This run uses the ASAP7 PDK with modified .lib files. The gates' delay, capacitance and power values were changed, so the results differ from those of the original ASAP7. The other PDK files (.lef, .gds, wire RC) are unchanged.

## config.mk

```make
export PLATFORM = asap7
export DESIGN_NAME = synth_param_ctrl
export DESIGN_NICKNAME = d
export VERILOG_FILES = /design/src/rtl/synth_param_ctrl.sv
export SDC_FILE = /design/constraint.sdc
export NUM_CORES = 1
export LEC_CHECK = 0
export BUFFER_PORTS_ARGS = -buffer_cell BUFx3_ASAP7_75t_R
export CORE_MARGIN = 2.5
export CORE_UTILIZATION = 34
export CORNER = WC
export CTS_CLUSTER_SIZE = 40
export DETAILED_ROUTE_END_ITERATION = 7
export PLACE_DENSITY_LB_ADDON = 0.1
export SYNTH_ARGS = -nofsm -noshare
export SYNTH_HDL_FRONTEND = slang
export SYNTH_SLANG_ARGS = --single-unit
export WC_NLDM_LIB_FILES = /design/modified/asap7sc7p5t_AO_RVT_SS_nldm_211120.lib /design/modified/asap7sc7p5t_INVBUF_RVT_SS_nldm_220122.lib /design/modified/asap7sc7p5t_OA_RVT_SS_nldm_211120.lib /design/modified/asap7sc7p5t_SIMPLE_RVT_SS_nldm_211120.lib /design/modified/asap7sc7p5t_SEQ_RVT_SS_nldm_220123.lib
```

## constraint.sdc

```tcl
# times in ps, capacitances in fF
create_clock -name clk -period 580 [get_ports clk]
set_input_delay 29 -clock clk [delete_from_list [all_inputs] [get_ports clk]]
set_output_delay 29 -clock clk [all_outputs]
set_load 10 [all_outputs]
```

## src/rtl/synth_param_ctrl.sv

```systemverilog
// Four-parameter synth front-panel editor: sel cycles the edited parameter,
// up/down adjust it with per-parameter saturation or wrap.
module synth_param_ctrl #(
  parameter logic [2:0] OCT_DEFAULT = 3'd4,
  parameter logic [3:0] VOL_DEFAULT = 4'd8,
  parameter logic [3:0] VOL_MAX     = 4'd15
) (
  input  logic       clk,
  input  logic       rst,
  input  logic       btn_up,
  input  logic       btn_down,
  input  logic       btn_sel,
  output logic [1:0] param_idx,
  output logic [2:0] octave,
  output logic [1:0] waveform,
  output logic [3:0] volume,
  output logic [3:0] transpose,
  output logic       param_changed
);

  localparam int unsigned IDX_W   = 2;
  localparam int unsigned OCT_W   = 3;
  localparam int unsigned WAVE_W  = 2;
  localparam int unsigned VOL_W   = 4;
  localparam int unsigned TRANS_W = 4;
  localparam int unsigned BTN_W   = 3;

  localparam logic [OCT_W-1:0]          OCT_MAX   = OCT_W'(7);
  localparam logic signed [TRANS_W-1:0] TRANS_MAX = 4'sd6;
  localparam logic signed [TRANS_W-1:0] TRANS_MIN = -4'sd6;

  typedef enum logic [IDX_W-1:0] {
    EDIT_OCT   = 2'd0,
    EDIT_WAVE  = 2'd1,
    EDIT_VOL   = 2'd2,
    EDIT_TRANS = 2'd3
  } state_t;

  state_t               state, state_nxt;
  logic [BTN_W-1:0]     btn_q, btn_prev;
  logic [BTN_W-1:0]     evt_c;
  logic                 up_c, down_c, sel_c;
  logic [OCT_W-1:0]     oct_nxt;
  logic [WAVE_W-1:0]    wave_nxt;
  logic [VOL_W-1:0]     vol_nxt;
  logic [TRANS_W-1:0]   trans_nxt;
  logic                 changed_c;

  // Button bit order is {sel, down, up}; an event is "now high, was low".
  assign evt_c  = btn_q & ~btn_prev;
  assign sel_c  = evt_c[2];
  assign up_c   = evt_c[0] & ~evt_c[1];
  assign down_c = evt_c[1] & ~evt_c[0];

  // Next state and parameter values; sel wins over any same-cycle up/down.
  always_comb begin
    state_nxt = state;
    oct_nxt   = octave;
    wave_nxt  = waveform;
    vol_nxt   = volume;
    trans_nxt = transpose;
    if (sel_c) begin
      state_nxt = state_t'(IDX_W'(state) + IDX_W'(1));
    end else if (up_c || down_c) begin
      case (state)
        EDIT_OCT: begin
          if (up_c && octave != OCT_MAX)            oct_nxt = octave + OCT_W'(1);
          if (down_c && octave != '0)               oct_nxt = octave - OCT_W'(1);
        end
        EDIT_WAVE: begin
          if (up_c)                                 wave_nxt = waveform + WAVE_W'(1);
          if (down_c)                               wave_nxt = waveform - WAVE_W'(1);
        end
        EDIT_VOL: begin
          if (up_c && volume < VOL_MAX)             vol_nxt = volume + VOL_W'(1);
          if (down_c && volume != '0)               vol_nxt = volume - VOL_W'(1);
        end
        EDIT_TRANS: begin
          if (up_c && $signed(transpose) < TRANS_MAX)   trans_nxt = transpose + TRANS_W'(1);
          if (down_c && $signed(transpose) > TRANS_MIN) trans_nxt = transpose - TRANS_W'(1);
        end
        default: ;
      endcase
    end
  end

  assign changed_c = {oct_nxt, wave_nxt, vol_nxt, trans_nxt} !=
                     {octave, waveform, volume, transpose};

  // All state and outputs; reset also clears the edge-detect history.
  always_ff @(posedge clk) begin
    if (rst) begin
      btn_q         <= '0;
      btn_prev      <= '0;
      state         <= EDIT_OCT;
      octave        <= OCT_DEFAULT;
      waveform      <= '0;
      volume        <= VOL_DEFAULT;
      transpose     <= '0;
      param_changed <= 1'b0;
    end else begin
      btn_q         <= {btn_sel, btn_down, btn_up};
      btn_prev      <= btn_q;
      state         <= state_nxt;
      octave        <= oct_nxt;
      waveform      <= wave_nxt;
      volume        <= vol_nxt;
      transpose     <= trans_nxt;
      param_changed <= changed_c;
    end
  end

  assign param_idx = IDX_W'(state);

endmodule

```

## asap7_excerpts/config.mk

```make
# From asap7/config.mk (excerpt)
# A value set with ?= is a default, which the design's own settings replace.
export DONT_USE_CELLS          = *x1p*_ASAP7* *xp*_ASAP7*
export DONT_USE_CELLS          += SDF* ICG*
export IO_PLACER_H             ?= M4
export IO_PLACER_V             ?= M5
export MIN_ROUTING_LAYER       ?= M2
export MIN_CLK_ROUTING_LAYER   ?= M4
export MAX_ROUTING_LAYER       ?= M7
```

## asap7_excerpts/tech.lef

```lef
# From asap7/lef/asap7_tech_1x_201209.lef (excerpt)
LAYER M2
  TYPE ROUTING ;
  DIRECTION HORIZONTAL ;
  WIDTH 0.018 ;
  PITCH 0.045 0.036 ;
END M2
LAYER M3
  TYPE ROUTING ;
  DIRECTION VERTICAL ;
  PITCH 0.036 ;
  WIDTH 0.018 ;
END M3
LAYER M4
  TYPE ROUTING ;
  DIRECTION HORIZONTAL ;
  PITCH 0.048 ;
  WIDTH 0.024 ;
END M4
LAYER M5
  TYPE ROUTING ;
  DIRECTION VERTICAL ;
  PITCH 0.048 ;
  WIDTH 0.024 ;
END M5
LAYER M6
  TYPE ROUTING ;
  DIRECTION HORIZONTAL ;
  PITCH 0.064 ;
  WIDTH 0.032 ;
END M6
LAYER M7
  TYPE ROUTING ;
  DIRECTION VERTICAL ;
  PITCH 0.064 ;
  WIDTH 0.032 ;
  TYPE ROUTING ;
  DIRECTION VERTICAL ;
END M7
# From asap7/lef/asap7sc7p5t_28_R_1x_220121a.lef (excerpt)
SITE asap7sc7p5t
  CLASS CORE ;
  SIZE 0.054 BY 0.270 ;
END asap7sc7p5t
```

## asap7_excerpts/setRC.tcl

```tcl
# From asap7/setRC.tcl (excerpt)
# Resistance in kohm and capacitance in fF, per um of wire. Final timing uses extracted values instead.
set_layer_rc -layer M2 -resistance 4.62311E-02 -capacitance 1.84542E-01
set_layer_rc -layer M3 -resistance 3.63251E-02 -capacitance 1.53955E-01
set_layer_rc -layer M4 -resistance 2.03083E-02 -capacitance 1.89434E-01
set_layer_rc -layer M5 -resistance 1.93005E-02 -capacitance 1.71593E-01
set_layer_rc -layer M6 -resistance 1.18619E-02 -capacitance 1.76146E-01
set_layer_rc -layer M7 -resistance 1.25311E-02 -capacitance 1.47030E-01
set_wire_rc -signal -resistance 3.23151E-02 -capacitance 1.73323E-01
set_wire_rc -clock -resistance 5.13971E-02 -capacitance 1.44549E-01
```

## asap7_excerpts/modified/cells.lib

```liberty
/* modified .lib: these are not the original PDK's values */
/* An excerpt, not the whole library; the values are the modified ones that the flow read. Cells:
   for some kinds of gate, the type with the most instances after synthesis of the first run. It
   also covers part of the worst setup path after layout of the first run. Some of that path's arcs
   have their delay table, with only the index points near the path's slews and loads. The other
   tables are samples, cut to their first index points. Units and nominal conditions, the same in
   each file, are given once. Everything else is left out. */
/* /design/modified/asap7sc7p5t_AO_RVT_SS_nldm_211120.lib (modified) */
library (asap7sc7p5t_AO_RVT_SS_nldm_211120) {
  delay_model : table_lookup;
  capacitive_load_unit (1,ff);
  leakage_power_unit : "1pW";
  time_unit : "1ps";
  voltage_unit : "1V";
  nom_voltage : 0.63;
  lu_table_template (delay_template_7x7_x1) {
    variable_1 : input_net_transition;
    variable_2 : total_output_net_capacitance;
  }
  cell (AO21x1_ASAP7_75t_R) {
    area : 0.08748;
    leakage_power () {
      value : 1069.03;
    }
    pin (Y) {
      direction : output;
      function : "(A1 * A2) + (B)";
      max_capacitance : 46.08;
    }
    pin (A1) {
      direction : input;
      capacitance : 0.514506;
    }
    pin (A2) {
      direction : input;
      capacitance : 0.528252;
    }
    pin (B) {
      direction : input;
      capacitance : 0.529141;
    }
  }
  cell (AO31x2_ASAP7_75t_R) {
    area : 0.23328;
    pin (Y) {
      direction : output;
      function : "(A1 * A2 * A3) + (B)";
      max_capacitance : 92.16;
      timing () {
        related_pin : "A1";
        timing_sense : positive_unate;
        timing_type : combinational;
        cell_rise (delay_template_7x7_x1) {
          index_1 ("20, 40, 80, 160");
          index_2 ("1.44, 2.88");
          values ( \
            "35.2668, 41.1934", \
            "41.277, 47.2077", \
            "50.4522, 56.5465", \
            "63.7231, 69.7405" \
          );
        }
      }
    }
    pin (A1) {
      direction : input;
      capacitance : 1.02485;
    }
    pin (A2) {
      direction : input;
      capacitance : 0.952211;
    }
    pin (A3) {
      direction : input;
      capacitance : 0.942882;
    }
    pin (B) {
      direction : input;
      capacitance : 0.85922;
    }
  }
}
/* /design/modified/asap7sc7p5t_INVBUF_RVT_SS_nldm_220122.lib (modified) */
library (asap7sc7p5t_INVBUF_RVT_SS_nldm_211120) {
  lu_table_template (delay_template_7x7_x1) {
    variable_1 : input_net_transition;
    variable_2 : total_output_net_capacitance;
  }
  cell (BUFx2_ASAP7_75t_R) {
    area : 0.0729;
    leakage_power () {
      value : 2017.91;
    }
    pin (Y) {
      direction : output;
      function : "A";
      max_capacitance : 92.16;
      timing () {
        related_pin : "A";
        timing_sense : positive_unate;
        timing_type : combinational;
        cell_rise (delay_template_7x7_x1) {
          index_1 ("40, 80, 160");
          index_2 ("5.76, 11.52");
          values ( \
            "63.5595, 86.4451", \
            "76.4344, 99.4814", \
            "94.2016, 117.388" \
          );
        }
      }
    }
    pin (A) {
      direction : input;
      capacitance : 0.6078;
    }
  }
  cell (INVx1_ASAP7_75t_R) {
    area : 0.04374;
    leakage_power () {
      value : 608.156;
    }
    pin (Y) {
      direction : output;
      function : "!A";
      max_capacitance : 46.08;
      timing () {
        related_pin : "A";
        timing_sense : negative_unate;
        timing_type : combinational;
        cell_rise (delay_template_7x7_x1) {
          index_1 ("40, 80, 160");
          index_2 ("1.44, 2.88");
          values ( \
            "33.2645, 45.7632", \
            "44.6419, 61.9058", \
            "59.3476, 83.4701" \
          );
        }
      }
    }
    pin (A) {
      direction : input;
      capacitance : 0.821848;
    }
  }
}
/* /design/modified/asap7sc7p5t_OA_RVT_SS_nldm_211120.lib (modified) */
library (asap7sc7p5t_OA_RVT_SS_nldm_211120) {
  lu_table_template (delay_template_7x7_x1) {
    variable_1 : input_net_transition;
    variable_2 : total_output_net_capacitance;
  }
  power_lut_template (power_template_7x7_x1) {
    variable_1 : input_transition_time;
    variable_2 : total_output_net_capacitance;
  }
  cell (OA211x2_ASAP7_75t_R) {
    area : 0.11664;
    pin (Y) {
      direction : output;
      function : "(A1 * B * C) + (A2 * B * C)";
      max_capacitance : 92.16;
      timing () {
        related_pin : "A1";
        timing_sense : positive_unate;
        timing_type : combinational;
        cell_rise (delay_template_7x7_x1) {
          index_1 ("40, 80");
          index_2 ("2.88, 5.76, 11.52");
          values ( \
            "83.5942, 100.177, 129.841", \
            "100.302, 116.923, 146.622" \
          );
        }
      }
    }
    pin (A1) {
      direction : input;
      capacitance : 0.583748;
    }
    pin (A2) {
      direction : input;
      capacitance : 0.62101;
    }
    pin (B) {
      direction : input;
      capacitance : 0.470775;
    }
    pin (C) {
      direction : input;
      capacitance : 0.483951;
    }
  }
  cell (OA21x2_ASAP7_75t_R) {
    area : 0.10206;
    leakage_power () {
      value : 1697.06;
    }
    pin (Y) {
      direction : output;
      function : "(A1 * B) + (A2 * B)";
      max_capacitance : 92.16;
      internal_power () {
        related_pin : "B";
        when : "(!A1 * A2)";
        rise_power (power_template_7x7_x1) {
          index_1 ("5, 10, 20");
          index_2 ("1.44, 2.88");
          values ( \
            "0.134901, 0.140827", \
            "0.133013, 0.138731", \
            "0.129826, 0.135003" \
          );
        }
      }
    }
    pin (A1) {
      direction : input;
      capacitance : 0.661776;
    }
    pin (A2) {
      direction : input;
      capacitance : 0.700372;
    }
    pin (B) {
      direction : input;
      capacitance : 0.685774;
    }
  }
}
/* /design/modified/asap7sc7p5t_SIMPLE_RVT_SS_nldm_211120.lib (modified) */
library (asap7sc7p5t_SIMPLE_RVT_SS_nldm_211120) {
  lu_table_template (delay_template_7x7_x1) {
    variable_1 : input_net_transition;
    variable_2 : total_output_net_capacitance;
  }
  power_lut_template (power_template_7x7_x1) {
    variable_1 : input_transition_time;
    variable_2 : total_output_net_capacitance;
  }
  cell (AND2x2_ASAP7_75t_R) {
    area : 0.08748;
    leakage_power () {
      value : 1874.52;
    }
    pin (Y) {
      direction : output;
      function : "(A * B)";
      max_capacitance : 92.16;
      internal_power () {
        related_pin : "B";
        rise_power (power_template_7x7_x1) {
          index_1 ("5, 10");
          index_2 ("1.44, 2.88, 5.76");
          values ( \
            "0.154121, 0.160837, 0.166801", \
            "0.152236, 0.158507, 0.164634" \
          );
        }
      }
    }
    pin (A) {
      direction : input;
      capacitance : 0.478821;
    }
    pin (B) {
      direction : input;
      capacitance : 0.524715;
    }
  }
  cell (AND3x1_ASAP7_75t_R) {
    area : 0.08748;
    pin (Y) {
      direction : output;
      function : "(A * B * C)";
      max_capacitance : 46.08;
      timing () {
        related_pin : "B";
        timing_sense : positive_unate;
        timing_type : combinational;
        cell_rise (delay_template_7x7_x1) {
          index_1 ("10, 20, 40");
          index_2 ("0.72, 1.44");
          values ( \
            "45.4149, 53.0798", \
            "48.5698, 56.2069", \
            "54.703, 62.2986" \
          );
        }
      }
    }
    pin (A) {
      direction : input;
      capacitance : 0.587075;
    }
    pin (B) {
      direction : input;
      capacitance : 0.546912;
    }
    pin (C) {
      direction : input;
      capacitance : 0.546067;
    }
  }
  cell (NAND2x1_ASAP7_75t_R) {
    area : 0.08748;
    leakage_power () {
      value : 1244.28;
    }
    pin (Y) {
      direction : output;
      function : "(!A) + (!B)";
      max_capacitance : 46.08;
      timing () {
        related_pin : "A";
        timing_sense : negative_unate;
        timing_type : combinational;
        cell_rise (delay_template_7x7_x1) {
          index_1 ("5, 10, 20");
          index_2 ("0.72, 1.44, 2.88");
          values ( \
            "19.4741, 25.6491, 37.7388", \
            "21.6132, 27.8412, 39.9811", \
            "26.2156, 32.4058, 44.5462" \
          );
        }
      }
    }
    pin (A) {
      direction : input;
      capacitance : 1.27636;
    }
    pin (B) {
      direction : input;
      capacitance : 1.27573;
    }
  }
  cell (NOR2x1_ASAP7_75t_R) {
    area : 0.08748;
    leakage_power () {
      value : 1717.71;
    }
    pin (Y) {
      direction : output;
      function : "(!A * !B)";
      max_capacitance : 46.08;
      timing () {
        related_pin : "A";
        timing_sense : negative_unate;
        timing_type : combinational;
        cell_rise (delay_template_7x7_x1) {
          index_1 ("5, 10, 20");
          index_2 ("0.72, 1.44");
          values ( \
            "15.4786, 20.6402", \
            "17.2902, 22.4902", \
            "20.4264, 25.6652" \
          );
        }
      }
    }
    pin (A) {
      direction : input;
      capacitance : 1.31629;
    }
    pin (B) {
      direction : input;
      capacitance : 1.33792;
    }
  }
  cell (OR3x1_ASAP7_75t_R) {
    area : 0.08748;
    leakage_power () {
      value : 1646.38;
    }
    pin (Y) {
      direction : output;
      function : "(A) + (B) + (C)";
      max_capacitance : 46.08;
      timing () {
        related_pin : "A";
        timing_sense : positive_unate;
        timing_type : combinational;
        cell_rise (delay_template_7x7_x1) {
          index_1 ("5, 10");
          index_2 ("0.72, 1.44");
          values ( \
            "19.2508, 24.1277", \
            "20.996, 25.8969" \
          );
        }
      }
    }
    pin (A) {
      direction : input;
      capacitance : 0.708441;
    }
    pin (B) {
      direction : input;
      capacitance : 0.659065;
    }
    pin (C) {
      direction : input;
      capacitance : 0.659737;
    }
  }
  cell (XNOR2x2_ASAP7_75t_R) {
    area : 0.16038;
    leakage_power () {
      value : 3115.96;
    }
    pin (Y) {
      direction : output;
      function : "(A * B) + (!A * !B)";
      max_capacitance : 92.16;
      timing () {
        related_pin : "A";
        timing_sense : positive_unate;
        timing_type : combinational;
        when : "B";
        cell_rise (delay_template_7x7_x1) {
          index_1 ("5, 10");
          index_2 ("1.44, 2.88");
          values ( \
            "30.2923, 35.8828", \
            "31.5495, 37.1419" \
          );
        }
      }
    }
    pin (A) {
      direction : input;
      capacitance : 1.29013;
    }
    pin (B) {
      direction : input;
      capacitance : 1.22807;
    }
  }
}
/* /design/modified/asap7sc7p5t_SEQ_RVT_SS_nldm_220123.lib (modified) */
library (asap7sc7p5t_SEQ_RVT_SS_nldm_220123) {
  lu_table_template (delay_template_7x7) {
    variable_1 : input_net_transition;
    variable_2 : total_output_net_capacitance;
  }
  power_lut_template (passive_power_template_7x1) {
    variable_1 : input_transition_time;
  }
  cell (DFFHQNx1_ASAP7_75t_R) {
    area : 0.2916;
    leakage_power () {
      value : 2109.32;
    }
    pin (QN) {
      direction : output;
      function : "IQN";
      max_capacitance : 46.08;
      timing () {
        related_pin : "CLK";
        timing_sense : non_unate;
        timing_type : rising_edge;
        cell_fall (delay_template_7x7) {
          index_1 ("40, 80, 160");
          index_2 ("1.44, 2.88");
          values ( \
            "75.1855, 86.1764", \
            "84.1151, 95.1014", \
            "96.6168, 107.633" \
          );
        }
      }
    }
    pin (CLK) {
      direction : input;
      capacitance : 0.522566;
      internal_power () {
        when : "(!D * !QN)";
        fall_power (passive_power_template_7x1) {
          index_1 ("5, 10, 20");
          values ( \
            "0.518997, 0.516579, 0.511867" \
          );
        }
      }
    }
    pin (D) {
      direction : input;
      capacitance : 0.613929;
    }
    ff (IQN,IQNN) {
      clocked_on : "CLK";
      next_state : "!D";
    }
  }
}
```

Results with the modified .lib:
======== Word level (Yosys, flattened, before mapping) ========
Index checks and enable logic that the tools add are counted.
word-level totals
  bits in registers ....................... 22
  bits of input ports ..................... 5
  output and inout bits ................... 16
cells by class
  $add $sub $neg .......................... 9
  magnitude comparators ................... 3
  equality and inequality tests ........... 5
  multiplexer cells ....................... 20
  bitwise gates (word level) .............. 6
  reductions and logical operators ........ 10
operators with widths
  cell                                                                number
  4-bit 2-to-1 mux                                                    10
  3-bit 2-to-1 mux                                                    5
  13-bit != test                                                      1
  2-bit 2-to-1 mux                                                    5
  4-bit by 1-bit adder with 4-bit output, second input constant       2
  4-bit < comparator, second input constant                           2
  4-bit by 1-bit subtractor with 4-bit output, second input constant  2
  1-bit logical AND                                                   6
  2-bit by 1-bit adder with 2-bit output, second input constant       2
  2-bit == test, second input constant                                2
  4-bit greater-than comparator, second input constant                1
  4-bit nonzero test                                                  1
  3-bit by 1-bit adder with 3-bit output, second input constant       1
  3-bit bitwise AND                                                   1
  3-bit != test, second input constant                                1
  3-bit NOT                                                           1
  3-bit nonzero test                                                  1
  3-bit by 1-bit subtractor with 3-bit output, second input constant  1
  1-bit bitwise AND                                                   2
  2-bit by 1-bit == test with 1-bit output, second input constant     1
  2-bit zero test                                                     1
  1-bit NOT                                                           2
  2-bit by 1-bit subtractor with 2-bit output, second input constant  1
  1-bit logical OR                                                    1

======== Depth between registers and ports, before layout ========
Gate-level depths: netlist of the first run.
  depth in word-level cells ............... 11
  mapped depth ............................ 7

======== Worst setup path before layout of the first run ========
No wires, ideal clock.
  path kind ............................... register to register
  from .................................... register transpose[1]
  to ...................................... register transpose[1]
  arrival time ............................ 487.7 ps
  data required time ...................... 570.9 ps
  setup slack ............................. 83.1 ps
  stages on the path, launching flop included .. 6
  buffers on the path ..................... 1
  period minus slack after synthesis ...... 496.9 ps
  cells stage by stage .................... DFFHQNx1 BUFx2 INVx1 AND4x1 OAI21x1 OA211x2
between the ends
  cells in the longest elaborated chain, start to end .. 7
  elaborated cells on any way between the ends .. 11
  those cells by class .................... add/sub: 2; order compare: 2; mux: 5; reduce/logical: 2
ends and longest elaborated chain
  element                   line  text
  start: declaration        17    output logic [3:0] transpose,
  start signal: assignment  108   transpose <= trans_nxt;
  4-bit < comparator        79    if (up_c && $signed(transpose) < TRANS_MAX) trans_nxt = transpose + TRANS_W'(1);
  1-bit logical AND         79
  4-bit 2-to-1 mux          79
  4-bit 2-to-1 mux          80    if (down_c && $signed(transpose) > TRANS_MIN) trans_nxt = transpose - TRANS_W'(1);
  4-bit 2-to-1 mux          65    case (state)
  4-bit 2-to-1 mux          64    end else if (up_c || down_c) begin
  4-bit 2-to-1 mux (*)      62    if (sel_c) begin
Every way passes the cells marked *; elsewhere a longest branch is shown, timed or not.
A chain may end at the register's enable or synchronous reset.

======== Worst setup path in the final report of the first run ========
  from .................................... register btn_prev[0]
  to ...................................... register waveform[1]
between the ends
  cells in the longest elaborated chain, start to end .. 8
  elaborated cells on any way between the ends .. 11
  those cells by class .................... mux: 5; bitwise: 5; reduce/logical: 1
ends and longest elaborated chain
  element                                                       line    text
  start: declaration                                            40      logic [BTN_W-1:0] btn_q, btn_prev;
  start signal: assignment                                      103     btn_prev <= btn_q;
  3-bit NOT (*)                                                 50      assign evt_c = btn_q & ~btn_prev;
  3-bit bitwise AND (*)                                         50
  1-bit bitwise AND / 1-bit NOT (equally long branches)         52, 53
  2-bit 2-to-1 mux / 1-bit bitwise AND (equally long branches)  71, 53
  2-bit 2-to-1 mux                                              72      if (down_c) wave_nxt = waveform - WAVE_W'(1);
  2-bit 2-to-1 mux                                              65
  2-bit 2-to-1 mux (*)                                          64
  2-bit 2-to-1 mux (*)                                          62
  end signal: assignment                                        106     waveform <= wave_nxt;
  end: declaration                                              15      output logic [1:0] waveform,
Marks and branches as above.

======== Use of the excerpt's cells after synthesis of the first run ========
instances and area
  library cell      number  area of all instances (um^2)
  DFFHQNx1          22      6.415
  INVx1             19      0.831
  OA21x2            14      1.429
  AND2x2            13      1.137
  OA211x2           10      1.166
  AO21x1            10      0.875
  AND3x1            8       0.700
  NOR2x1            7       0.612
  OR3x1             7       0.612
  BUFx2             6       0.437
  NAND2x1           5       0.437
  XNOR2x2           2       0.321
  AO31x2            1       0.233
  other types (20)  48      5.715
  total             172     20.922

======== Slew, load and delay along the final worst setup path of the first run ========
With extracted wires. A load is pins plus wire; the timer also models wire resistance, so a delay can differ from the table's value at that load.
launch
  path kind ............................... register to register
  clock arrival at the launching flip-flop .. 91.2 ps
arcs
  library cell  pins       transitions   input wire delay (ps)  input slew (ps)  fanout  load (fF)  arc delay (ps)  arrival at the output (ps)
  DFFHQNx1      CLK to QN  rise to fall  0.0                    73.3             3       2.57       91.1            182.3
  INVx1         A to Y     fall to rise  0.2                    44.1             2       1.63       36.1            218.7
  OA211x2       A1 to Y    rise to rise  0.1                    43.2             15      11.15      128.1           346.9
  BUFx2         A to Y     rise to rise  2.9                    141.2            8       7.39       96.2            445.9
  OA21x2        A1 to Y    rise to rise  0.9                    76.8             3       3.23       88.6            535.4
  AO31x2        A1 to Y    rise to rise  0.4                    52.8             1       0.71       41.2            577.0
  AND3x1        B to Y     rise to rise  0.1                    16.6             1       0.67       47.0            624.1
end of the path
  arrival time ............................ 624.1 ps
  data required time ...................... 657.9 ps
  setup slack ............................. 33.7 ps

Results with the modified .lib:
==> Implementation_results.wiki, run 1 <==
{| class="wikitable"
! Metric !! Value
|-
| Diodes inserted || 0
|-
| Area share of the leading cell type in the synthesized netlist || 0.307
|-
| I/O Buffers || 20
|-
| Total M3 wirelength after detailed routing || 228 um
|-
| Data arrival time of the worst path || around 620 ps
|-
| DP HPWL || about 350 um
|-
| Wire length of the first global-routing pass || 690 um
|-
| Average size of a mapped cell || roughly 0.12 um2
|-
| Wire length on M2 || between 150 and 200 um
|-
| M4 WL post-DR || about 31 um
|-
| PD cells || between 3000 and 4000 nW/um2
|-
| Top fanout value on the critical path || 15
|-
| Share of the cycle needed by the critical path after routing || 0.942
|-
| Post-synthesis sequential element count || 22
|-
| Endpoint of the most critical register-to-register path || waveform[1]$_SDFF_PP0_
|-
| Endpoint kind of the worst setup timing path || register
|-
| Setup repair bufs after CTS || 0
|-
| Most common cell after layout, fill and taps aside || DFFHQNx1
|-
| Crit Path Class || reg -> reg
|-
| Share of power burned in combinational logic || 0.246
|-
| Detailed-route wire length per cell || 1.80 um
|-
| Number of setup violations in the final report || 0
|-
| Cells after DPL || 240
|-
| Maximum clock path buffer count || 2
|-
| Number of CTS-inserted buffers || 3
|-
| Worst reg2reg path depth || 6
|-
| DRC viols || 0
|-
| Overflow left after global routing || 0
|-
| IR Drop Worst-Case VDD || approximately 0.9 mV
|-
| Net switching component of the power || 0.0000262 W
|-
| Antenna-violating nets left || 0
|-
| Post-synthesis compound-gate area fraction || 0.339
|-
| Total negative slack || 0 ps
|-
| Area taken by flip-flops and latches || 6.42 um2
|-
| Worst rel slew slack || 0.559
|-
| Number of instances on the worst hold path || 3
|-
| Total of warnings raised by yosys || 1
|-
| Sinks on Clock Net || 22
|-
| Hold_sp || btn_up
|-
| Final standard cell area without fillers || about 24 um2
|-
| Die Ht || 12.8 um
|-
| Global-route usage over all layers || 0.0321
|-
| Cells taking the most area after synthesis || DFFHQNx1 31%, OA21x2 6.8%, OA211x2 5.6%, AND2x2 5.4%, AO21x1 4.2%
|-
| Filler Cells Inserted || approximately 300
|-
| Clock network fraction of total power || 0.196
|-
| Source-to-sink clock delay at the later pin of the worst-skew pair || about 95 ps
|-
| Maxcap violations || 0
|-
| Detailed Route WL || 446 um
|-
| Vias per std cell || around 6.5
|-
| Crit-path slowest cell || OA211x2
|-
| Cells along the critical path || INVx1 -> OA211x2 -> BUFx2 -> OA21x2 -> AO31x2 -> AND3x1
|-
| Placement Rows || 28
|-
| Unrepaired setup endpoints after global routing || no
|-
| Switching part of the total || 0.326
|-
| Effective utilization at floorplan || 0.356
|-
| Primary FF master, synth || DFFHQNx1
|-
| Seq/Total Area, Yosys || 0.307
|-
| Number of nets in the synthesized netlist || 177
|-
| Area grow syn2layout || 15.1%
|-
| Die X-Extent || 12.8 um
|-
| Minimum clock period after layout || 546 ps
|-
| Critical R2R Launch || btn_prev[0]$_SDFF_PP0_
|-
| CTS Root Cell || BUFx2
|-
| Required time worst endpoint || ~660 ps
|-
| Proportion of synthesized flip-flops having asynchronous set or reset || 0
|-
| Total standard cell area after synthesis || roughly 21 um2
|-
| Gate Count Post-Synth || 172
|-
| Post-synthesis share of cell area spent on full adders, half adders and majority gates || 0
|-
| Top cell type by total area after synthesis || DFFHQNx1
|-
| Run status || finished, final reports clean
|-
| Post-synthesis xor/xnor area fraction || 0.0153
|-
| Largest family of logic cells by synthesized area || compound AO/OA/AOI/OAI gates
|-
| Clk pin slew, worst setup/hold paths || 73 ps
|-
| Internal Power || 0.0000539 W
|-
| Number of global-route vias before repair || approximately 1400
|-
| Leakage power figure || about 270 nW
|-
| End point of the worst hold path || btn_q[0]$_SDFF_PP0_
|-
| Detailed-route via count || 1600
|-
| Number of resized instances in the post-cts repair step || 0
|-
| CTS tree || done
|-
| Pin slew with the least headroom to its limit || approximately 140 ps
|-
| Initial DRC Count || 34
|-
| Count of non-filler cells in the finished layout || between 200 and 250
|-
| Highest cell delay on the worst timing path || 128 ps
|-
| Pin count of the biggest net entering global routing || 16
|-
| Detailed Routing Iterations Pass 1 || 2
|-
| Core area || 58.8 um2
|-
| Worst min path class || in -> reg
|-
| Final Net Count || 199
|-
| Unique masters post-synth || 33
|-
| Clk_skew || 11.9 ps
|-
| Highest-count cells in the layout ignoring fill and taps || 22 x DFFHQNx1, 20 x BUFx3, 19 x INVx1, 14 x OA21x2, 13 x AND2x2
|-
| Area of combinational cells with multiple inputs || ~12 um2
|-
| I/O pin count || 21
|-
| Maximum clock frequency || 1830 MHz
|-
| H-tree depth || 1
|-
| Fraction of power consumed by sequential logic || 0.558
|-
| Post-synthesis simple-gate area fraction || 0.239
|-
| Setup slack, reg-to-reg || around 34 ps
|-
| Die Outline Area || 165 um2
|-
| Weighted congestion at the end of routability-driven global placement || ~0.55
|-
| Startpoint types || register
|-
| Final hold violation count || 0
|-
| Share of post-route cells with drive strength above 1 || 0.422
|-
| Final number of max-transition violations || 0
|-
| Cell area after placement || approximately 24 um2
|}
[layout make-up]
| type | instances | area share |
|---|---|---|
| multi-input cells | 116 | 0.515 |
| flip-flops and latches | 22 | 0.266 |
| repair buffers | 28 | 0.0969 |
| well taps | 56 | 0.0678 |
| inverters | 23 | 0.0448 |
| clock buffers | 3 | 0.00908 |
[flip-flops by register name, summed over array words and instances, names as in the netlist]
signal         flops
param_idx          2
octave             3
transpose          4
waveform           2
btn_q              3
volume             4
btn_prev           3
param_changed      1
[logic make-up after synthesis]
kind of cell	count (synthesis)
simple gates	54
buf+inv	34
xor+xnor	2
compound gates	60
flops	22
[power by group through the flow]
| stage | Combinational [W] | Sequential, W | Clock, W |
|---|---|---|---|
| final | 0.0000198 | 0.0000448 | 0.0000157 |
| after global routing | 0.0000206 | 0.0000450 | 0.0000170 |
| after CTS | 0.0000199 | 0.0000448 | 0.0000161 |
| after detailed placement | 0.0000195 | 0.0000464 | 0 |
| after global placement | 0.0000195 | 0.0000464 | 0 |
| after floorplan | 0.0000168 | 0.0000460 | 0 |
[how the worst max path moves through the flow]
stage                     slack [ps]                     from                       to
after floorplan                   83  transpose[1]$_SDFF_PP0_  transpose[1]$_SDFF_PP0_
after global placement            55      btn_q[1]$_SDFF_PP0_   waveform[0]$_SDFF_PP0_
after detailed placement          44      btn_q[1]$_SDFF_PP0_   waveform[1]$_SDFF_PP0_
after CTS                         35      btn_q[1]$_SDFF_PP0_   waveform[1]$_SDFF_PP0_
after global routing              18   btn_prev[0]$_SDFF_PP0_   waveform[1]$_SDFF_PP0_
final                             34   btn_prev[0]$_SDFF_PP0_   waveform[1]$_SDFF_PP0_
[what timing repair did]
| item | 4_1_cts | 5_1_grt |
|---|---|---|
| endpoints found under the hold margin | 8 | 1 |
| setup endpoints to repair | 0 | 0 |
| hold buffers | 4 | 1 |
[worst max-delay path: cells and delay by family, from the launching register on]
| kind | cells | cell delay (ps) |
|---|---|---|
| buf+inv | 2 | 132 |
| flops | 1 | 91 |
| simple gates | 1 | 47 |
| compound gates | 3 | 258 |
[stage by stage]
stage | hold WS [ps] | util | setup WS (ps) | total power [W]
global placement | 79.5 | 0.400 | 55.2 | 0.0000659
finish | 4.08 | 0.410 | 33.7 | 0.0000804
CTS | 1.22 | 0.408 | 34.7 | 0.0000808
global route | 0.367 | 0.410 | 18.5 | 0.0000826
detailed placement | 79.4 | 0.400 | 43.9 | 0.0000659
floorplan | 48.8 | - | 83.1 | 0.0000628
[cells in the mapped netlist, types with 3 or more instances]
cell      number
AND2x2        13
AND3x1         8
AND4x1         4
AO21x1        10
AO22x1         4
AO32x1         4
AOI21x1        5
BUFx2          6
DFFHQNx1      22
INVx1         19
INVx2          3
NAND2x1        5
NOR2x1         7
OA211x2       10
OA21x2        14
OAI21x1        5
OR3x1          7
OR4x1          4
[routing by layer]
metal	global-route usage	part of all wire
M7	0	0
M6	0	0
M5	0.00491	0.018
M4	0.0149	0.070
M3	0.0686	0.51
M2	0.0656	0.40
Power figures use the tool's default switching activity.
==> run 2: changes to the inputs <==
- RECOVER_POWER: unset -> 100
- clock period: 580 -> 490 ps (I/O delays scaled with it)
Results with the modified .lib:
==> run 2 against run 1 <==
Against the previous run: clock skew decreased by 2.8 ps; flip-flop and latch count unchanged; core utilization is 1.7 points higher; largest power group unchanged; die area did not move; maximum frequency up 14%; cell count rose by 6.0%; non-clock buffer count is 15 higher; critical path depth unchanged; sequential share of layout area decreased by 1.1 points.
==> Implementation_results.wiki, run 2 (synthesis gave the netlist of run 1 again) <==
{| class="wikitable"
! Metric !! Value
|-
| Run status || finished, final reports clean
|-
| DP HPWL || around 360 um
|-
| Unrepaired setup endpoints after global routing || no
|-
| Required time worst endpoint || between 500 and 600 ps
|-
| Worst rel slew slack || 0.459
|-
| M4 WL post-DR || approximately 31 um
|-
| Source-to-sink clock delay at the later pin of the worst-skew pair || between 90 and 100 ps
|-
| Hold_sp || rst
|-
| Highest cell delay on the worst timing path || 100 ps
|-
| Core area || between 50 and 60 um2
|-
| Detailed-route wire length per cell || between 1.5 and 2 um
|-
| Total M3 wirelength after detailed routing || approximately 230 um
|-
| Die Ht || 12.8 um
|-
| Diodes inserted || 0
|-
| Pin count of the biggest net entering global routing || 12
|-
| Detailed Route WL || approximately 460 um
|-
| Final Net Count || 214
|-
| Top fanout value on the critical path || 6
|-
| Placement Rows || 28
|-
| Wire length on M2 || 191 um
|-
| Registers with the highest flip-flop counts || transpose: 4 flops, volume: 4 flops
|-
| Share of post-route cells with drive strength above 1 || 0.464
|-
| Final hold violation count || 0
|-
| Cells after DPL || 249
|-
| Area of combinational cells with multiple inputs || between 10 and 15 um2
|-
| Data arrival time of the worst path || a little under 600 ps
|-
| Worst setup slack after placement || -9.98 ps
|-
| Share of the cycle needed by the critical path after routing || 0.977
|-
| Clk_skew || just over 9 ps
|-
| Maximum clock frequency || around 2100 MHz
|-
| Final worst-path setup slack || between 10 and 15 ps
|-
| CTS tree || done
|-
| Number of CTS-inserted buffers || 3
|-
| Sinks on Clock Net || 22
|-
| CTS Root Cell || BUFx2
|-
| I/O pin count || 21
|-
| Wire length of the first global-routing pass || 753 um
|-
| Number of global-route vias before repair || 1565
|-
| Initial DRC Count || 32
|-
| Weighted congestion at the end of routability-driven global placement || 0.542
|-
| Crit Path Class || reg -> reg
|-
| Most common cell after layout, fill and taps aside || BUFx2
|-
| Number of setup violations in the final report || 0
|-
| Area grow syn2layout || 20.0%
|-
| Global-route usage over all layers || 0.0346
|-
| Endpoint kind of the worst setup timing path || register
|-
| Area taken by flip-flops and latches || roughly 6.4 um2
|-
| DRC viols || 0
|-
| Cells along the critical path || BUFx2 -> OA211x2 -> BUFx6f -> AO32x1 -> AO222x2 -> OA211x2
|-
| Worst min path class || in -> reg
|-
| Die X-Extent || ~13 um
|-
| Pin slew with the least headroom to its limit || 173 ps
|-
| Startpoint types || register
|-
| Detailed Routing Iterations Pass 1 || 2
|-
| Maxcap violations || 0
|-
| IR Drop Worst-Case VDD || roughly 1.1 mV
|-
| Leakage power figure || around 280 nW
|-
| I/O Buffers || 20
|-
| Clk pin slew, worst setup/hold paths || ~79 ps
|-
| Detailed-route via count || approximately 1700
|-
| Critical R2R Launch || btn_q[1]$_SDFF_PP0_
|-
| Highest-count cells in the layout ignoring fill and taps || 39 x BUFx2, 22 x DFFHQNx1, 19 x INVx1, 14 x OA21x2, 13 x AND2x2
|-
| Maximum clock path buffer count || 2
|-
| Overflow left after global routing || 0
|-
| Final number of max-transition violations || 0
|-
| Cell mode on critical path || OA211x2
|-
| PD cells || roughly 3800 nW/um2
|-
| Largest delay share family, worst path || compound AO/OA/AOI/OAI gates
|-
| Count of non-filler cells in the finished layout || between 200 and 300
|-
| Die Outline Area || 165 um2
|-
| H-tree depth || 1
|-
| Filler Cells Inserted || between 200 and 300
|-
| Minimum clock period after layout || around 480 ps
|-
| Antenna-violating nets left || 0
|-
| Effective utilization at floorplan || 0.356
|-
| Launching element of the worst setup path || btn_q[1]$_SDFF_PP0_
|-
| Vias per std cell || between 6 and 7
|-
| Crit-path slowest cell || OA211x2
|-
| Crit path buf inv count || 2
|}
run 2: through the flow:
| stage | util | hold WS (ps) | area [um2] | total power, W | setup TNS, ps |
|---|---|---|---|---|---|
| after detailed placement | 0.412 | 75.4 | 24.2 | 0.0000788 | -19.3 |
| after CTS | 0.430 | 11.5 | 25.3 | 0.0000973 | 0 |
| after floorplan | - | 44.3 | 20.9 | 0.0000743 | 0 |
| final | 0.427 | 21.3 | 25.1 | 0.0000964 | 0 |
| after global routing | 0.427 | 20.8 | 25.1 | 0.0000994 | 0 |
| after global placement | 0.412 | 75.2 | 24.2 | 0.0000786 | -7.21 |
run 2: power by group:
part	leakage [nW]	total [W]	switching (W)	internal, W
Sequential	39.9	0.0000530	0.00000252	0.0000504
Combinational	240	0.0000247	0.0000151	0.00000943
Clock	3.03	0.0000187	0.0000140	0.00000467
run 2: layout make-up:
cell class,instances,area share
Inverter,23,0.0430
Tap cell,56,0.0650
Clock buffer,3,0.00871
Timing Repair Buffer,43,0.134
Sequential cell,22,0.256
Multi-Input combinational cell,116,0.494
run 2: worst paths after layout:
path | endpoint | slack (ps) | cells past startpoint
setup / recovery | volume[2]$_SDFF_PP0_ | 11 | 6
hold / removal | volume[3]$_SDFF_PP1_ | 21 | 3
setup reg to reg | volume[2]$_SDFF_PP0_ | 11 | 6
hold reg to reg | btn_prev[2]$_SDFF_PP0_ | 106 | 1
run 2: layer usage:
metal,track usage,share of wire
M5,0.00981,0.028
M2,0.0793,0.41
M6,0,0
M3,0.0678,0.49
M4,0.0101,0.067
M7,0,0
run 2: worst reg2reg max path: stages (launching register included):
cell and delay, ps:
DFFHQNx1 90, BUFx2 53, OA211x2 100, BUFx6f 54
AO32x1 48, AO222x2 64, OA211x2 77
run 2: timing repair:
item,4_1_cts,5_1_grt
hold endpoints to repair,10,0
hold buffers,8,0
endpoints found under the setup margin,5,1
gates resized for setup,1,0
setup buffers,2,1
pin swaps,1,0
==> run 3: changes to the inputs <==
- clock period: 490 -> 430 ps (I/O delays scaled with it)
Results with the modified .lib:
==> run 3 against run 2 <==
Against the previous run: largest cell class unchanged; highest routed layer unchanged; sequential power is 13% higher; die area stayed put; global-route usage is 0.31 points higher; cell area is 11% higher; the flow now finishes with violations (setup timing); non-clock buffer count is 27 higher; core utilization is 4.6 points higher; cell count is 11% higher; via count is 9.1% higher.
==> Implementation_results.wiki, run 3 (synthesis gave the netlist of run 1 again) <==
{| class="wikitable"
! Metric !! Value
|-
| Run status || finished with violations
|-
| Violations in the final reports || setup timing
|-
| Core area || around 59 um2
|-
| Clock network fraction of total power || 0.230
|-
| Area grow syn2layout || 33.0%
|-
| Worst min path class || in -> reg
|-
| Final worst-path setup slack || -33.1 ps
|-
| Sinks on Clock Net || 22
|-
| Endpoint of the most critical register-to-register path || volume[2]$_SDFF_PP0_
|-
| Clk_skew || approximately 9.5 ps
|-
| DP HPWL || 372 um
|-
| Worst rel slew slack || 0.625
|-
| Final Power || approximately 0.00012 W
|-
| DRC viols || 0
|-
| Fraction of M4 tracks used by global routing || 0.0118
|-
| Fraction of power consumed by sequential logic || 0.495
|-
| Number of setup violations in the final report || 13
|-
| Data arrival time of the worst path || about 570 ps
|-
| Launching element of the worst setup path || btn_prev[0]$_SDFF_PP0_
|-
| Vias per std cell || between 6 and 7
|-
| Effective utilization at floorplan || 0.356
|-
| Placement Rows || 28
|-
| Die Ht || ~13 um
|-
| Die X-Extent || between 10 and 15 um
|-
| CTS tree || done
|-
| Cell area after placement || ~26 um2
|-
| Antenna-violating nets left || 0
|-
| End point of the worst hold path || btn_q[2]$_SDFF_PP0_
|-
| Pin slew with the least headroom to its limit || roughly 120 ps
|-
| Final hold violation count || 0
|-
| Share of post-route cells with drive strength above 1 || 0.555
|-
| Final number of max-transition violations || 0
|-
| Setup slack, reg-to-reg || -33 ps
|-
| Final Net Count || between 200 and 250
|-
| Leakage power figure || ~350 nW
|-
| Most common cell after layout, fill and taps aside || BUFx2
|-
| Startpoint types || register
|-
| Net switching component of the power || around 0.000038 W
|-
| IR Drop Worst-Case VDD || between 1 and 1.5 mV
|-
| Unrepaired setup endpoints after global routing || yes
|-
| Detailed-route via count || 1889
|-
| Final standard cell area without fillers || about 28 um2
|-
| Share of power burned in combinational logic || 0.275
|-
| Pin count of the biggest net entering global routing || 13
|-
| Share of the cycle needed by the critical path after routing || 1.08
|-
| Endpoint kind of the worst setup timing path || register
|-
| Wire length of the first global-routing pass || 824 um
|-
| Registers with the highest flip-flop counts || transpose: 4 flops, volume: 4 flops
|-
| Detailed-route wire length per cell || 1.75 um
|-
| Diodes inserted || 0
|-
| Maximum clock frequency || approximately 2200 MHz
|-
| Die Outline Area || 165 um2
|-
| H-tree depth || 1
|-
| Critical R2R Launch || btn_prev[0]$_SDFF_PP0_
|-
| Source-to-sink clock delay at the later pin of the worst-skew pair || 96 ps
|-
| I/O pin count || 21
|-
| Clk pin slew, worst setup/hold paths || roughly 83 ps
|-
| Detailed Route WL || roughly 510 um
|-
| Maximum clock path buffer count || 2
|-
| PD cells || 4350 nW/um2
|-
| Weighted congestion at the end of routability-driven global placement || 0.555
|-
| I/O Buffers || 20
|-
| Detailed Routing Iterations Pass 1 || 4
|-
| Number of CTS-inserted buffers || 3
|-
| M2 track utilization from global routing || 0.0799
|-
| Global-route usage over all layers || 0.0378
|-
| Crit Path Class || reg -> reg
|-
| Hold_sp || btn_sel
|-
| Global routing's busiest layer || M3
|-
| Number of global-route vias before repair || 1789
|-
| Required time worst endpoint || 534 ps
|-
| Overflow left after global routing || 0
|-
| CTS Root Cell || BUFx2
|-
| Post-layout utilization of the core || 0.473
|-
| Worst reg2reg path depth || 5
|-
| Top fanout value on the critical path || 8
|-
| Highest-count cells in the layout ignoring fill and taps || 54 x BUFx2, 22 x DFFHQNx1, 14 x INVx1, 14 x OA21x2, 14 x BUFx3
|-
| Switching part of the total || 0.316
|-
| Maxcap violations || 0
|-
| Number of instances on the worst hold path || 4
|-
| Initial DRC Count || a little over 50
|-
| Minimum clock period after layout || between 400 and 500 ps
|-
| Internal Power || roughly 0.000082 W
|-
| M3 capacity usage during global routing || 0.0801
|}
-- run 3: power by group through the flow --
| stage | clock network [W] | registers, W | logic, W |
|---|---|---|---|
| floorplan | 0 | 0.0000622 | 0.0000229 |
| global placement | 0 | 0.0000620 | 0.0000300 |
| detailed placement | 0 | 0.0000621 | 0.0000300 |
| CTS | 0.0000285 | 0.0000599 | 0.0000335 |
| global route | 0.0000297 | 0.0000601 | 0.0000347 |
| finish | 0.0000279 | 0.0000599 | 0.0000332 |
-- run 3: per-layer routing --
layer	routed length, um	vias up
M1	-	747
M2	191	1007
M3	260	115
M4	45	20
M5	13	0
M6	0	0
M7	0	-
-- run 3: worst max-delay path by stage --
stage | endpoint | slack, ps | cells past startpoint
3_3_place_gp | octave[0]$_SDFF_PP0_ | -38 | 6
2_1_floorplan | transpose[1]$_SDFF_PP0_ | -49 | 6
6_report | volume[2]$_SDFF_PP0_ | -33 | 5
4_1_cts | waveform[0]$_SDFF_PP0_ | -35 | 7
5_1_grt | volume[2]$_SDFF_PP0_ | -42 | 5
3_5_place_dp | octave[0]$_SDFF_PP0_ | -45 | 6
-- run 3: critical path, stage by stage, from the launching register on --
cell      delay (ps)
DFFHQNx1          93
BUFx3             49
OA211x2          122
AO32x1            65
AO222x2           63
OA211x2           78
-- run 3: timing repair --
item | CTS | global route
gates resized for setup | 9 | 3
hold buffers | 6 | 1
setup endpoints to repair | 14 | 14
pin swaps | 12 | 9
endpoints found under the hold margin | 3 | 1
cloned | 2 | 0
setup buffers | 11 | 1
-- run 3: final cells by class --
type	count	area, um2
fillers	323	31.0
flip-flops and latches	22	6.42
clock buffers	4	0.394
multi-input cells	117	12.5
inverters	23	1.17
well taps	56	1.63
repair buffers	70	5.67
-- run 3: metrics by stage --
step	hold slack [ps]	TNS (ps)	cells	setup WS [ps]
3_3_place_gp	72.1	-287	267	-37.8
2_1_floorplan	41.3	-134	172	-48.9
3_5_place_dp	71.9	-353	267	-45.3
5_1_grt	16.7	-471	292	-41.9
4_1_cts	0.100	-365	290	-35.4
6_report	24.1	-341	292	-33.1
